==> config.mk <==
export PLATFORM = asap7
export DESIGN_NAME = block_multiply_flat
export DESIGN_NICKNAME = d
export VERILOG_FILES = /design/src/rtl/block_multiply_pkg.sv /design/src/rtl/block_multiply_if.sv /design/src/rtl/block_multiply_mac_unit.sv /design/src/rtl/block_multiply.sv /design/src/flat_wrapper.sv
export SDC_FILE = /design/constraint.sdc
export NUM_CORES = 1
export LEC_CHECK = 0
export ABC_AREA = 1
export BUFFER_PORTS_ARGS = -buffer_cell BUFx2_ASAP7_75t_R
export CORE_MARGIN = 2
export CORE_UTILIZATION = 35
export CORNER = BC
export CTS_CLUSTER_DIAMETER = 15
export DETAILED_ROUTE_END_ITERATION = 12
export PLACE_DENSITY = 0.54
export SYNTH_ARGS = -nofsm -noshare
export SYNTH_HDL_FRONTEND = slang
export SYNTH_SLANG_ARGS = --single-unit
==> constraint.sdc <==
# times in ps, capacitances in fF
create_clock -name clk -period 970 [get_ports clk]
set_input_delay 194 -clock clk [delete_from_list [all_inputs] [get_ports clk]]
set_output_delay 194 -clock clk [all_outputs]
set_load 5 [all_outputs]
==> src/rtl/block_multiply_pkg.sv <==
// Shared constants for the block_multiply tile multiplier: default tile geometry,
// fixed-point format, FSM state encodings and the row-major element index helper.
package block_multiply_pkg;

  // Default tile geometry and number format, shared with the rest of the matmul datapath
  localparam int BM_DATA_W = 16;
  localparam int BM_J      = 2;
  localparam int BM_K      = 2;
  localparam int BM_FRAC_W = 0;
  localparam int BM_SAT    = 1;

  // FSM encodings kept as plain constants so older tooling can share them
  localparam logic [1:0] ST_IDLE = 2'd0;
  localparam logic [1:0] ST_MAC  = 2'd1;
  localparam logic [1:0] ST_LAST = 2'd2;
  localparam logic [1:0] ST_DONE = 2'd3;

  // Row-major element index: element (row, col) of a matrix with ncols columns
  function automatic int rm_idx(input int row, input int col, input int ncols);
    return row * ncols + col;
  endfunction

endpackage

==> src/rtl/block_multiply_if.sv <==
// Request/operand/result bundle between the matrix_mul controller and block_multiply.
interface block_multiply_if import block_multiply_pkg::*; #(
  parameter int DATA_W = BM_DATA_W,
  parameter int J      = BM_J,
  parameter int K      = BM_K
) ();

  logic                    start;
  logic [J*K*DATA_W-1:0]   block_a;
  logic [K*J*DATA_W-1:0]   block_b;
  logic [J*J*DATA_W-1:0]   block_c;
  logic                    busy;
  logic                    done;
  logic                    overflow;

  modport master (
    output start, block_a, block_b,
    input  block_c, busy, done, overflow
  );

  modport slave (
    input  start, block_a, block_b,
    output block_c, busy, done, overflow
  );

endinterface

==> src/rtl/block_multiply_mac_unit.sv <==
// Signed multiply-accumulate with clear, arithmetic right shift and narrowing
// (saturate or wrap). The narrowed result and overflow flag reflect the value
// being loaded into the accumulator on this edge, so the caller can store the
// finished dot product in the same edge as its last product.
module mac_unit #(
  parameter int DATA_W = 16,
  parameter int K      = 2,
  parameter int FRAC_W = 0,
  parameter int SAT    = 1
) (
  input  logic                     clk,
  input  logic                     rst,
  input  logic                     en_i,
  input  logic                     clear_i,
  input  logic signed [DATA_W-1:0] a_i,
  input  logic signed [DATA_W-1:0] b_i,
  output logic        [DATA_W-1:0] res_o,
  output logic                     ovf_o
);

  localparam int PROD_W = 2 * DATA_W;
  // Headroom for K products plus one guard bit: the accumulator can never overflow
  localparam int ACC_W  = PROD_W + $clog2(K) + 1;

  localparam logic signed [ACC_W-1:0] MAX_V = {{(ACC_W-DATA_W+1){1'b0}}, {(DATA_W-1){1'b1}}};
  localparam logic signed [ACC_W-1:0] MIN_V = {{(ACC_W-DATA_W+1){1'b1}}, {(DATA_W-1){1'b0}}};

  logic signed [PROD_W-1:0] prod;
  logic signed [ACC_W-1:0]  acc_q;
  logic signed [ACC_W-1:0]  acc_d;
  logic signed [ACC_W-1:0]  acc_base;
  logic signed [ACC_W-1:0]  shifted;
  logic                     too_high;
  logic                     too_low;

  assign prod = a_i * b_i;

  // Next accumulator value, scaled and range-checked against the element format
  always_comb begin
    acc_base = clear_i ? '0 : acc_q;
    acc_d    = acc_base + ACC_W'(prod);
    shifted  = acc_d >>> FRAC_W;
    too_high = shifted > MAX_V;
    too_low  = shifted < MIN_V;
    ovf_o    = too_high || too_low;
    res_o    = shifted[DATA_W-1:0];
    if (SAT != 0 && too_high) begin
      res_o = MAX_V[DATA_W-1:0];
    end else if (SAT != 0 && too_low) begin
      res_o = MIN_V[DATA_W-1:0];
    end
  end

  // Accumulator register, only advanced while a product is being issued
  always_ff @(posedge clk or posedge rst) begin
    if (rst) begin
      acc_q <= '0;
    end else if (en_i) begin
      acc_q <= acc_d;
    end
  end

endmodule

==> src/rtl/block_multiply.sv <==
// J x K by K x J tile multiplier: captures both operand tiles on accept, walks
// (row, col, k) issuing one product per cycle to mac_unit, stores each finished
// element into the result register file, then holds done until start drops.
module block_multiply import block_multiply_pkg::*; #(
  parameter int DATA_W = BM_DATA_W,
  parameter int J      = BM_J,
  parameter int K      = BM_K,
  parameter int FRAC_W = BM_FRAC_W,
  parameter int SAT    = BM_SAT
) (
  input  logic           clk,
  input  logic           rst,
  block_multiply_if.slave bus
);

  localparam int RC_W = $clog2(J) + 1;
  localparam int KC_W = $clog2(K) + 1;
  localparam int A_W  = J * K * DATA_W;
  localparam int B_W  = K * J * DATA_W;

  localparam logic [RC_W-1:0] RC_LAST = RC_W'(J - 1);
  localparam logic [KC_W-1:0] K_LAST  = KC_W'(K - 1);

  logic [1:0]        state_q, state_d;
  logic [RC_W-1:0]   row_q, row_d;
  logic [RC_W-1:0]   col_q, col_d;
  logic [KC_W-1:0]   k_q, k_d;
  logic              busy_q, busy_d;
  logic              done_q, done_d;
  logic              ovf_q, ovf_d;
  logic [A_W-1:0]    a_q, a_d;
  logic [B_W-1:0]    b_q, b_d;

  logic              mac_en;
  logic              mac_clr;
  logic              c_wr;
  logic [DATA_W-1:0] a_sel;
  logic [DATA_W-1:0] b_sel;
  logic [DATA_W-1:0] mac_res;
  logic              mac_ovf;
  int                a_idx;
  int                b_idx;
  int                c_idx;

  logic [DATA_W-1:0] c_q [J*J];

  // Pick a[row][k] and b[k][col] out of the captured tiles
  always_comb begin
    a_idx = rm_idx(int'(row_q), int'(k_q), K);
    b_idx = rm_idx(int'(k_q), int'(col_q), J);
    c_idx = rm_idx(int'(row_q), int'(col_q), J);
    a_sel = '0;
    b_sel = '0;
    for (int e = 0; e < J * K; e++) begin
      if (e == a_idx) a_sel = a_q[e*DATA_W +: DATA_W];
      if (e == b_idx) b_sel = b_q[e*DATA_W +: DATA_W];
    end
  end

  mac_unit #(
    .DATA_W (DATA_W),
    .K      (K),
    .FRAC_W (FRAC_W),
    .SAT    (SAT)
  ) u_mac (
    .clk     (clk),
    .rst     (rst),
    .en_i    (mac_en),
    .clear_i (mac_clr),
    .a_i     (a_sel),
    .b_i     (b_sel),
    .res_o   (mac_res),
    .ovf_o   (mac_ovf)
  );

  // Sequencer: accept, k/col/row walk, one settle cycle, then hold done for the requester
  always_comb begin
    state_d = state_q;
    row_d   = row_q;
    col_d   = col_q;
    k_d     = k_q;
    busy_d  = busy_q;
    done_d  = done_q;
    ovf_d   = ovf_q;
    a_d     = a_q;
    b_d     = b_q;
    mac_en  = 1'b0;
    mac_clr = 1'b0;
    c_wr    = 1'b0;
    case (state_q)
      ST_IDLE: begin
        if (bus.start) begin
          a_d     = bus.block_a;
          b_d     = bus.block_b;
          row_d   = '0;
          col_d   = '0;
          k_d     = '0;
          ovf_d   = 1'b0;
          busy_d  = 1'b1;
          state_d = ST_MAC;
        end
      end
      ST_MAC: begin
        mac_en  = 1'b1;
        mac_clr = (k_q == '0);
        if (k_q == K_LAST) begin
          c_wr = 1'b1;
          if (mac_ovf) ovf_d = 1'b1;
          k_d = '0;
          if (col_q == RC_LAST) begin
            col_d = '0;
            if (row_q == RC_LAST) begin
              row_d   = '0;
              state_d = ST_LAST;
            end else begin
              row_d = row_q + RC_W'(1);
            end
          end else begin
            col_d = col_q + RC_W'(1);
          end
        end else begin
          k_d = k_q + KC_W'(1);
        end
      end
      ST_LAST: begin
        // The last element landed on the previous edge; publish completion now
        busy_d  = 1'b0;
        done_d  = 1'b1;
        state_d = ST_DONE;
      end
      ST_DONE: begin
        if (!bus.start) begin
          done_d  = 1'b0;
          state_d = ST_IDLE;
        end
      end
      default: begin
        state_d = ST_IDLE;
      end
    endcase
  end

  // Control and operand-capture registers
  always_ff @(posedge clk or posedge rst) begin
    if (rst) begin
      state_q <= ST_IDLE;
      row_q   <= '0;
      col_q   <= '0;
      k_q     <= '0;
      busy_q  <= 1'b0;
      done_q  <= 1'b0;
      ovf_q   <= 1'b0;
      a_q     <= '0;
      b_q     <= '0;
    end else begin
      state_q <= state_d;
      row_q   <= row_d;
      col_q   <= col_d;
      k_q     <= k_d;
      busy_q  <= busy_d;
      done_q  <= done_d;
      ovf_q   <= ovf_d;
      a_q     <= a_d;
      b_q     <= b_d;
    end
  end

  // Result register file: each element keeps its old value until its own write
  for (genvar gi = 0; gi < J * J; gi++) begin : g_c
    always_ff @(posedge clk or posedge rst) begin
      if (rst) begin
        c_q[gi] <= '0;
      end else if (c_wr && c_idx == gi) begin
        c_q[gi] <= mac_res;
      end
    end
    assign bus.block_c[gi*DATA_W +: DATA_W] = c_q[gi];
  end

  assign bus.busy     = busy_q;
  assign bus.done     = done_q;
  assign bus.overflow = ovf_q;

endmodule

==> src/flat_wrapper.sv <==
// flat-port wrapper written by rule: the top's interface ports become plain ports
module block_multiply_flat import block_multiply_pkg::*;
#(
  parameter int DATA_W = BM_DATA_W,
  parameter int J      = BM_J,
  parameter int K      = BM_K,
  parameter int FRAC_W = BM_FRAC_W,
  parameter int SAT    = BM_SAT
)
  (clk, rst, bus_start, bus_block_a, bus_block_b, bus_block_c, bus_busy, bus_done, bus_overflow);
  block_multiply_if #(.DATA_W(DATA_W), .J(J), .K(K)) bus_i ();
  input  logic clk;
  input  logic rst;
  input wire logic [$bits(bus_i.start)-1:0] bus_start;
  input wire logic [$bits(bus_i.block_a)-1:0] bus_block_a;
  input wire logic [$bits(bus_i.block_b)-1:0] bus_block_b;
  output wire logic [$bits(bus_i.block_c)-1:0] bus_block_c;
  output wire logic [$bits(bus_i.busy)-1:0] bus_busy;
  output wire logic [$bits(bus_i.done)-1:0] bus_done;
  output wire logic [$bits(bus_i.overflow)-1:0] bus_overflow;
  assign bus_i.start = bus_start;
  assign bus_i.block_a = bus_block_a;
  assign bus_i.block_b = bus_block_b;
  assign bus_block_c = bus_i.block_c;
  assign bus_busy = bus_i.busy;
  assign bus_done = bus_i.done;
  assign bus_overflow = bus_i.overflow;
  block_multiply #(.DATA_W(DATA_W), .J(J), .K(K), .FRAC_W(FRAC_W), .SAT(SAT)) u_core (.clk(clk), .rst(rst), .bus(bus_i));
endmodule
==> results.ini, run 1 <==
[timing]
final_max_slew_viol_count = 25
worstMarginPinSlew_ps = 337.0
fmax_mhz = 1066
layout_min_cycle_time_ps = 938.5
finalHoldViolCount = 0
skew_ps = 9.360
rsz0062_at_grt = false
relSlewSlack = -0.05301
totalNegativeSetupSlack_ps = 0
min_period_over_period = 0.9675
setup_viol = 0

[global_route]
gr-total-overflow = 0
grtUsageTotal = 0.07941
grt_pass1_wl_um = 12840
grt_max_degree = 131
grt_pass1_vias = 21929

[clock_tree]
numCtsBuffers = 16
htree_levels = 1
cts.sinks = 237
clk_pin_slew_ps = 13
cts_max_path_buffers = 3
cts-root-buf = BUFx8
cts_tree = done
clk_latency_ps = 71
ctsResizeCount = 0

[logic_synthesis]
synth_area_leaders = DFFASRHQNx1 (26%), FAx1 (16%), NOR2x1 (12%), INVx1 (8.2%), AO21x1 (7.3%)
synth_cell_types = 40
synthFlopType = DFFASRHQNx1
synth_top_area_share = 0.2567
yosys.area.top_type = DFFASRHQNx1
ys_seq_area_frac = 0.2567
ys_async_sr_fraction = 1.000
synthCells = 2895
synth_commonest_cells = INVx1 (654), NOR2x1 (484), AO21x1 (292)
synth.most_common_cell = INVx1
yosys_warnings = 1
syn_area_per_cell_um2 = 0.1209
synth-seq-cells = 237
synth_area_um2 = 350.0

[setup_path]
crit_buf_inv = 9
crit_fanout = 32
cp.depth = 34
worstPathArrival_ps = 989
max_stage_delay_ps = 62
r2r_cells = 34
r2r_slack_ps = 32
required_ps = 1021
critical-path-slowest-cell = DFFASRHQNx1
crit_family = adder cells
cp-start-kind = register
end_kind = register
path_class = reg -> reg

[route]
wl_per_cell_um = 2.346
wl_m3_um = 4173
vias_per_cell = 6.635
drt-m2-wl_um = 3362
dr_wl_m4_um = 696
drt_pre_antenna_iters = 4
drc = 0
antenna_left = 0
vias = 23819
routed_wl_um = 8423
first_iter_violations = 654

[cells_and_area]
final_nets = 3701
nFillCells = 5203
drive_gt1_frac = 0.1873
fin_util = 0.3917
area_growth_pct = 10.51
antenna-diode-count = 0
fin_cells = 3590

[placement]
port_buffers = 197
dp_hpwl_um = 6922
place_inst = 3559
gp_congestion = 0.6040

[floorplanning]
rows = 116
start_util = 0.3544
placeableCoreArea_um2 = 987.7
die-width_um = 35.62
io_pins = 198
die_area_mm2 = 0.001269
die_h_um = 35.62

[status]
violations = max-slew violations
outcome = finished with violations

[worst_hold_path]
hp-class = reg -> reg
min_path_cells = 1

[flow_run]
drv_cap = 0

-- through the flow --
| step | setup slack [ps] | hold slack [ps] | instance area [um2] |
|---|---|---|---|
| after CTS | 14.81 | 39.05 | 386.4 |
| after floorplan | 113.7 | 36.83 | 360.4 |
| final | 31.54 | 39.54 | 386.8 |
| after global routing | 5.529 | 40.57 | 386.8 |
| after global placement | 22.88 | 38.38 | 379.5 |
| after detailed placement | 16.65 | 38.94 | 379.5 |
-- layer usage --
layer | up-vias | part of all wire | global-route usage
M1 | 8659 | - | -
M2 | 13927 | 0.40 | 0.1915
M3 | 1071 | 0.50 | 0.1624
M4 | 162 | 0.083 | 0.02048
M5 | 0 | 0.023 | 0.01113
M6 | 0 | 0 | 0
M7 | - | 0 | 0
-- final timing paths --
kind                                                    start                            endpoint
max                                 u_core.k_q[1]$_DFFE_PP0P_  u_core.bus.block_c[48]$_DFFE_PP0P_
min                        u_core.u_mac.acc_q[18]$_DFFE_PP0P_  u_core.u_mac.acc_q[18]$_DFFE_PP0P_
max reg2reg                         u_core.k_q[1]$_DFFE_PP0P_  u_core.bus.block_c[48]$_DFFE_PP0P_
min reg2reg                u_core.u_mac.acc_q[18]$_DFFE_PP0P_  u_core.u_mac.acc_q[18]$_DFFE_PP0P_
max in group asynchronous                                 rst          u_core.b_q[57]$_DFFE_PP0P_
min in group asynchronous                                 rst           u_core.a_q[3]$_DFFE_PP0P_
-- registers in the layout, summed over array words and instances, names as in the netlist, 2 cells and up --
signal,cells
u_core.a_q,64
u_core.col_q,2
u_core.k_q,2
u_core.state_q,2
u_core.u_mac.acc_q,34
u_core.row_q,2
u_core.bus.block_c,64
u_core.b_q,64
-- cells in the final DEF, fill, tap and decap left out, drive strengths merged --
master and n:
NOR3 15, FA 280, AOI22 8, OA22 14
AO221 3, OA21 17, OR2 9, AND4 2
AO32 12, INV 669, AND3 18, OA211 1
OR3 4, TIEHI 237, BUF 265, NAND2 179
AO22 1, XNOR2 46, OAI21 81, OAI22 12
MAJ 6, AND2 111, OR5 3, NOR2 491
OR4 4, XOR2 109, AOI221 1, CKINVDC 3
AO21 292, NAND3 18, DFFASRHQN 237, AOI21 151
-- final cells by class --
type	instances	area, um2	share of cell area
tie	237	10.37	0.02680
clock inverter	7	1.473	0.003807
sequential	237	89.84	0.2322
timing repair buffer	245	18.85	0.04873
tap	291	8.486	0.02194
clock buffer	20	5.438	0.01406
multi-input combinational	1888	223.1	0.5767
inverter	665	29.31	0.07576
-- repair_timing --
item	CTS	global route
hold buffers	0	0
endpoints found under the setup margin	0	60
setup buffers	0	4
-- logic make-up after synthesis --
family                     after synthesis  synth area share
other                                    1         0.0001250
adders and majority gates              286            0.1655
and+or+nand+nor                        854            0.2244
AOI/OAI and AO/OA                      593            0.1759
xor gates and xnor gates               155           0.07106
buffers and inverters                  769            0.1063
DFF                                    237            0.2567
Power of run 1 is not shown: default switching activity piles up to over one toggle a cycle in this logic, so the estimate is an artifact.
==> inputs of run 2 (changes only) <==
ABC_AREA = not set   (was 1)
CELL_PAD_IN_SITES_DETAIL_PLACEMENT = 1   (was not set)
CELL_PAD_IN_SITES_GLOBAL_PLACEMENT = 2   (was not set)
PLACE_DENSITY = 0.74   (was 0.54)
==> results.ini, run 2 <==
[timing]
rsz0062_at_grt = false
final_max_slew_viol_count = 0
min_period_over_period = 0.9644
layout_min_cycle_time_ps = 935.5
skew_ps = 9.962
setup_viol = 0
relSlewSlack = 0.1361
worstMarginPinSlew_ps = 276.4
fmax_mhz = 1069
finalHoldViolCount = 0

[route]
drt_pre_antenna_iters = 5
wl_per_cell_um = 2.526
vias_per_cell = 6.902
antenna_left = 0
vias = 22666
routed_wl_um = 8295
first_iter_violations = 583
drc = 0

[clock_tree]
cts_tree = done
clk_pin_slew_ps = 12
numCtsBuffers = 16
clk_latency_ps = 73
htree_levels = 1
cts_max_path_buffers = 3
cts.sinks = 237
cts_hold_buf = 0
cts-root-buf = BUFx8

[global_route]
grt_pass1_vias = 22305
gr-total-overflow = 0
grtUsageTotal = 0.08116
grt_busiest_layer = M2
grt_pass1_wl_um = 12860
grt.m3_usage = 0.1676
m4_usage = 0.02388
gr-usage-m2 = 0.1908
grt_max_degree = 115

[floorplanning]
io_pins = 198
placeableCoreArea_um2 = 937.5
start_util = 0.3547
rows = 113
die-width_um = 34.82
die_area_mm2 = 0.001213
die_h_um = 34.82

[worst_hold_path]
min_to = u_core.bus.busy$_DFFE_PP0P_
min-delay-start = u_core.bus.busy$_DFFE_PP0P_
min_path_cells = 1
hp-class = reg -> reg

[logic_synthesis]
ys_async_sr_fraction = 1.000
synth-seq-cells = 237
synth.most_common_cell = INVx1
synth_top_area_share = 0.2702
synthCells = 2594
synth_commonest_cells = INVx1 (541), FAx1 (280), DFFASRHQNx1 (237)
syn_area_per_cell_um2 = 0.1282
ys_seq_area_frac = 0.2702
yosys_warnings = 1
synth_cell_types = 46
synthFlopType = DFFASRHQNx1
synth_area_leaders = DFFASRHQNx1 (27%), FAx1 (17%), INVx1 (7.1%), OA21x2 (6.2%), NAND2x1 (5.3%)
synth_area_um2 = 332.6
yosys.area.top_type = DFFASRHQNx1

[setup_path]
r2r_cells = 25
cp-start-kind = register
r2r_slack_ps = 35
path_class = reg -> reg
crit_fanout = 17
worstReg2RegEnd = u_core.bus.block_c[9]$_DFFE_PP0P_
worstPathArrival_ps = 999
required_ps = 1034
reg2reg_from = u_core.k_q[0]$_DFFE_PP0P_
end_kind = register

[cells_and_area]
final_common_cell = INVx1
nFillCells = 5821
regArea_um2 = 89.84
area_growth_pct = 11.28
final_nets = 3402
drive_gt1_frac = 0.3549
final_cell_mix = INVx1 (539), FAx1 (280), DFFASRHQNx1 (237), TIEHIx1 (237), OA21x2 (203)
multi_input_area_um2 = 208.7
fin_cells = 3284
fin_util = 0.3947
antenna-diode-count = 0

[placement]
port_buffers = 197
place_inst = 3225
dp_hpwl_um = 6870
gp_congestion = 0.5850

[status]
outcome = finished, final reports clean

[flow_run]
drv_cap = 0

==> run 2: area by class of cell <==
| cell class | count | area share |
|---|---|---|
| clock buffers | 22 | 0.01615 |
| clock inverters | 6 | 0.003349 |
| inverters | 543 | 0.06438 |
| multi-input cells | 1678 | 0.5640 |
| flip-flops and latches | 237 | 0.2428 |
| well taps | 283 | 0.02230 |
| tie cells | 237 | 0.02801 |
| repair buffers | 278 | 0.05906 |
==> run 2: logic make-up after synthesis <==
kind of cell | Yosys count | share of synthesized area
simple gates | 763 | 0.2064
buf+inv | 678 | 0.1035
compound gates | 417 | 0.1462
fa+ha+maj | 321 | 0.1880
flops | 237 | 0.2702
xor+xnor | 177 | 0.08558
other cells | 1 | 0.0001315
==> run 2: through the flow <==
stage / setup slack (ps) / area, um2 / hold WS [ps] / TNS, ps
after detailed placement: -18.95 / 359.6 / 40.19 / -618.8
after global placement: -3.955 / 359.6 / 39.46 / -56.32
final: 34.53 / 370.1 / 40.34 / 0
after floorplan: 79.24 / 342.9 / 38.04 / 0
after global routing: 0.4787 / 370.1 / 41.80 / 0
after CTS: 0.007327 / 367.7 / 40.79 / 0
==> run 2: critical path, stage by stage, from the launching register on <==
cell,delay (ps)
DFFASRHQNx1,53
BUFx3,28
OR4x1,50
OA222x2,34
OA21x2,33
OR2x2,29
FAx1,55
FAx1,39
INVx1,15
FAx1,61
XOR2x2,37
FAx1,29
INVx1,14
FAx1,56
MAJx2,32
OA211x2,29
OA211x2,28
AOI221x1,30
AO211x2,35
XOR2x2,22
OR3x1,22
OR5x1,33
OR4x1,27
OR5x2,53
AO21x2,38
OA22x2,23
==> run 2: how the worst max path moves through the flow <==
| stage | from | end | slack [ps] | depth (start not counted) |
|---|---|---|---|---|
| 2_1_floorplan | u_core.k_q[1]$_DFFE_PP0P_ | u_core.bus.block_c[0]$_DFFE_PP0P_ | 79 | 28 |
| 3_3_place_gp | u_core.k_q[1]$_DFFE_PP0P_ | u_core.bus.block_c[13]$_DFFE_PP0P_ | -4 | 23 |
| 3_5_place_dp | u_core.k_q[1]$_DFFE_PP0P_ | u_core.bus.block_c[10]$_DFFE_PP0P_ | -19 | 23 |
| 4_1_cts | u_core.k_q[0]$_DFFE_PP0P_ | u_core.bus.block_c[53]$_DFFE_PP0P_ | 0.007 | 28 |
| 5_1_grt | u_core.k_q[0]$_DFFE_PP0P_ | u_core.bus.block_c[44]$_DFFE_PP0P_ | 0.5 | 33 |
| 6_report | u_core.k_q[0]$_DFFE_PP0P_ | u_core.bus.block_c[9]$_DFFE_PP0P_ | 35 | 25 |
==> run 2: repair_timing <==
action,in CTS,in global routing
setup buffers,9,22
setup endpoints to repair,61,61
pin swaps,4,12
resized for setup,2,6
==> run 2: per-layer routing <==
metal	routed length [um]	vias up
M2	3245	13464
M4	707	176
M1	-	7953
M6	0	0
M3	4165	1073
M7	0	-
M5	176	0
Power of run 2 is left out for the same reason.
==> inputs of run 3 (changes only) <==
CTS_CLUSTER_SIZE = 8   (was not set)
PLACE_DENSITY = 0.75   (was 0.74)
SYNTH_HIERARCHICAL = 1   (was not set)
SYNTH_MINIMUM_KEEP_SIZE = 0   (was not set)
==> results.ini, run 3 <==
[status]
outcome = finished, final reports clean

[setup_path]
critical-path-slowest-cell = DFFASRHQNx1
reg2reg_from = u_core/k_q[1]$_DFFE_PP0P_
end_kind = register
max_stage_delay_ps = 68
crit_end = u_core/bus.overflow$_DFFE_PP0P_
cp.depth = 36
path_common_cell = INVx1
cp-start-kind = register
crit_start = u_core/k_q[1]$_DFFE_PP0P_
crit_buf_inv = 8
path_class = reg -> reg
r2r_slack_ps = 35
required_ps = 1033
worstReg2RegEnd = u_core/bus.overflow$_DFFE_PP0P_
crit_fanout = 27
worstPathArrival_ps = 998
r2r_cells = 36
crit_family = simple AND/OR/NAND/NOR gates

[flow_run]
drv_cap = 0

[logic_synthesis]
synth.most_common_cell = INVx1
ys_async_sr_fraction = 1.000
synthCells = 2806
synth_area_um2 = 343.4
synth_area_leaders = DFFASRHQNx1 (26%), FAx1 (16%), INVx1 (8.5%), OA21x2 (7.6%), NAND2x1 (7.5%)
yosys_warnings = 34
ys_seq_area_frac = 0.2616
synth_top_area_share = 0.2616
syn_area_per_cell_um2 = 0.1224
synthFlopType = DFFASRHQNx1
synth-seq-cells = 237
synth_commonest_cells = INVx1 (668), NAND2x1 (296), FAx1 (276)
synth_cell_types = 46
yosys.area.top_type = DFFASRHQNx1

[clock_tree]
cts_max_path_buffers = 3
htree_levels = 2
cts.sinks = 237
numCtsBuffers = 35
cts-root-buf = BUFx8
clk_pin_slew_ps = 9
cts_tree = done
clk_latency_ps = 74

[timing]
fmax_mhz = 1070
setup_viol = 0
layout_min_cycle_time_ps = 934.8
skew_ps = 8.522
relSlewSlack = 0.1471
min_period_over_period = 0.9637
rsz0062_at_grt = false
final_max_slew_viol_count = 0
finalHoldViolCount = 0
worstMarginPinSlew_ps = 272.9
totalNegativeSetupSlack_ps = 0
holdWs_ps = 47.37

[route]
drc = 0
vias_per_cell = 6.783
dr_wl_m4_um = 675
drt-m2-wl_um = 3513
first_iter_violations = 633
wl_per_cell_um = 2.471
antenna_left = 0
wl_m3_um = 4236
drt_pre_antenna_iters = 4
routed_wl_um = 8616
vias = 23654

[floorplanning]
die-width_um = 35.32
rows = 115
io_pins = 198
die_h_um = 35.32
die_area_mm2 = 0.001248
start_util = 0.3537
placeableCoreArea_um2 = 970.8

[cells_and_area]
drive_gt1_frac = 0.3639
stdcell_area_um2 = 382.1
antenna-diode-count = 0
area_growth_pct = 11.29
final_cell_mix = INVx1 (666), NAND2x1 (296), FAx1 (276), OA21x2 (255), AND2x2 (251)
final_common_cell = INVx1
fin_util = 0.3936
final_nets = 3603

[global_route]
grt_pass1_vias = 22990
grt_max_degree = 108
grt_pass1_wl_um = 13300
gr-total-overflow = 0
grtUsageTotal = 0.08343

[placement]
gp_congestion = 0.5708
port_buffers = 197
dp_hpwl_um = 6968
dpl_cell_area_um2 = 367.2

[worst_hold_path]
hp-class = reg -> reg

run 3: kinds of logic after synthesis:
group,synth area share
DFF,0.2616
xor gates and xnor gates,0.07817
adders and majority gates,0.1839
AOI/OAI and AO/OA,0.1454
other,0.0002548
and+or+nand+nor,0.2072
buffers and inverters,0.1234
run 3: routing by layer:
layer / share of wire / GRT usage / up-vias
M6: 0 / 0 / 0
M7: 0 / 0 / -
M3: 0.49 / 0.1682 / 1059
M1: - / - / 8385
M2: 0.41 / 0.2024 / 14027
M4: 0.078 / 0.02329 / 183
M5: 0.022 / 0.01248 / 0
run 3: worst reg2reg max path, delay by kind of cell (launching register included):
kind | cells | stage delay [ps]
fa+ha+maj | 8 | 198
simple gates | 9 | 222
buf+inv | 8 | 144
compound gates | 9 | 223
xor+xnor | 2 | 68
flops | 1 | 68
run 3: through the flow:
step | instances | setup WS (ps)
floorplan | 3041 | 88.31
global placement | 3415 | 13.60
detailed placement | 3415 | 1.759
CTS | 3457 | 0.7403
global route | 3487 | 1.265
finish | 3487 | 35.16
run 3: cell type report:
class                           instances  area, um2
Fill cell                            6154      588.7
Multi-Input combinational cell       1745      211.1
Sequential cell                       237      89.84
Inverter                              669      29.32
Timing Repair Buffer                  271      21.24
Clock buffer                           37      10.75
Tie cell                              237      10.37
Tap cell                              288      8.398
Clock inverter                          3      1.079
run 3: timing repair:
action | in CTS | in global routing
setup endpoints to repair | 59 | 61
hold buffers | 0 | 0
pin swaps | 1 | 13
gates resized for setup | 0 | 3
setup buffers | 2 | 29
run 3: worst min-delay path by stage:
| stage | startpoint | end | slack, ps | cells past startpoint |
|---|---|---|---|---|
| final | u_core/b_q[24]$_DFFE_PP0P_ | u_core/b_q[24]$_DFFE_PP0P_ | 47 | 2 |
| after global routing | u_core/b_q[21]$_DFFE_PP0P_ | u_core/b_q[21]$_DFFE_PP0P_ | 49 | 2 |
| after CTS | u_core/b_q[19]$_DFFE_PP0P_ | u_core/b_q[19]$_DFFE_PP0P_ | 48 | 2 |
| after detailed placement | u_core/b_q[19]$_DFFE_PP0P_ | u_core/b_q[19]$_DFFE_PP0P_ | 47 | 2 |
| after global placement | u_core/b_q[16]$_DFFE_PP0P_ | u_core/b_q[16]$_DFFE_PP0P_ | 47 | 2 |
| after floorplan | u_core/b_q[16]$_DFFE_PP0P_ | u_core/b_q[16]$_DFFE_PP0P_ | 46 | 2 |
Power of run 3 is left out for the same reason.
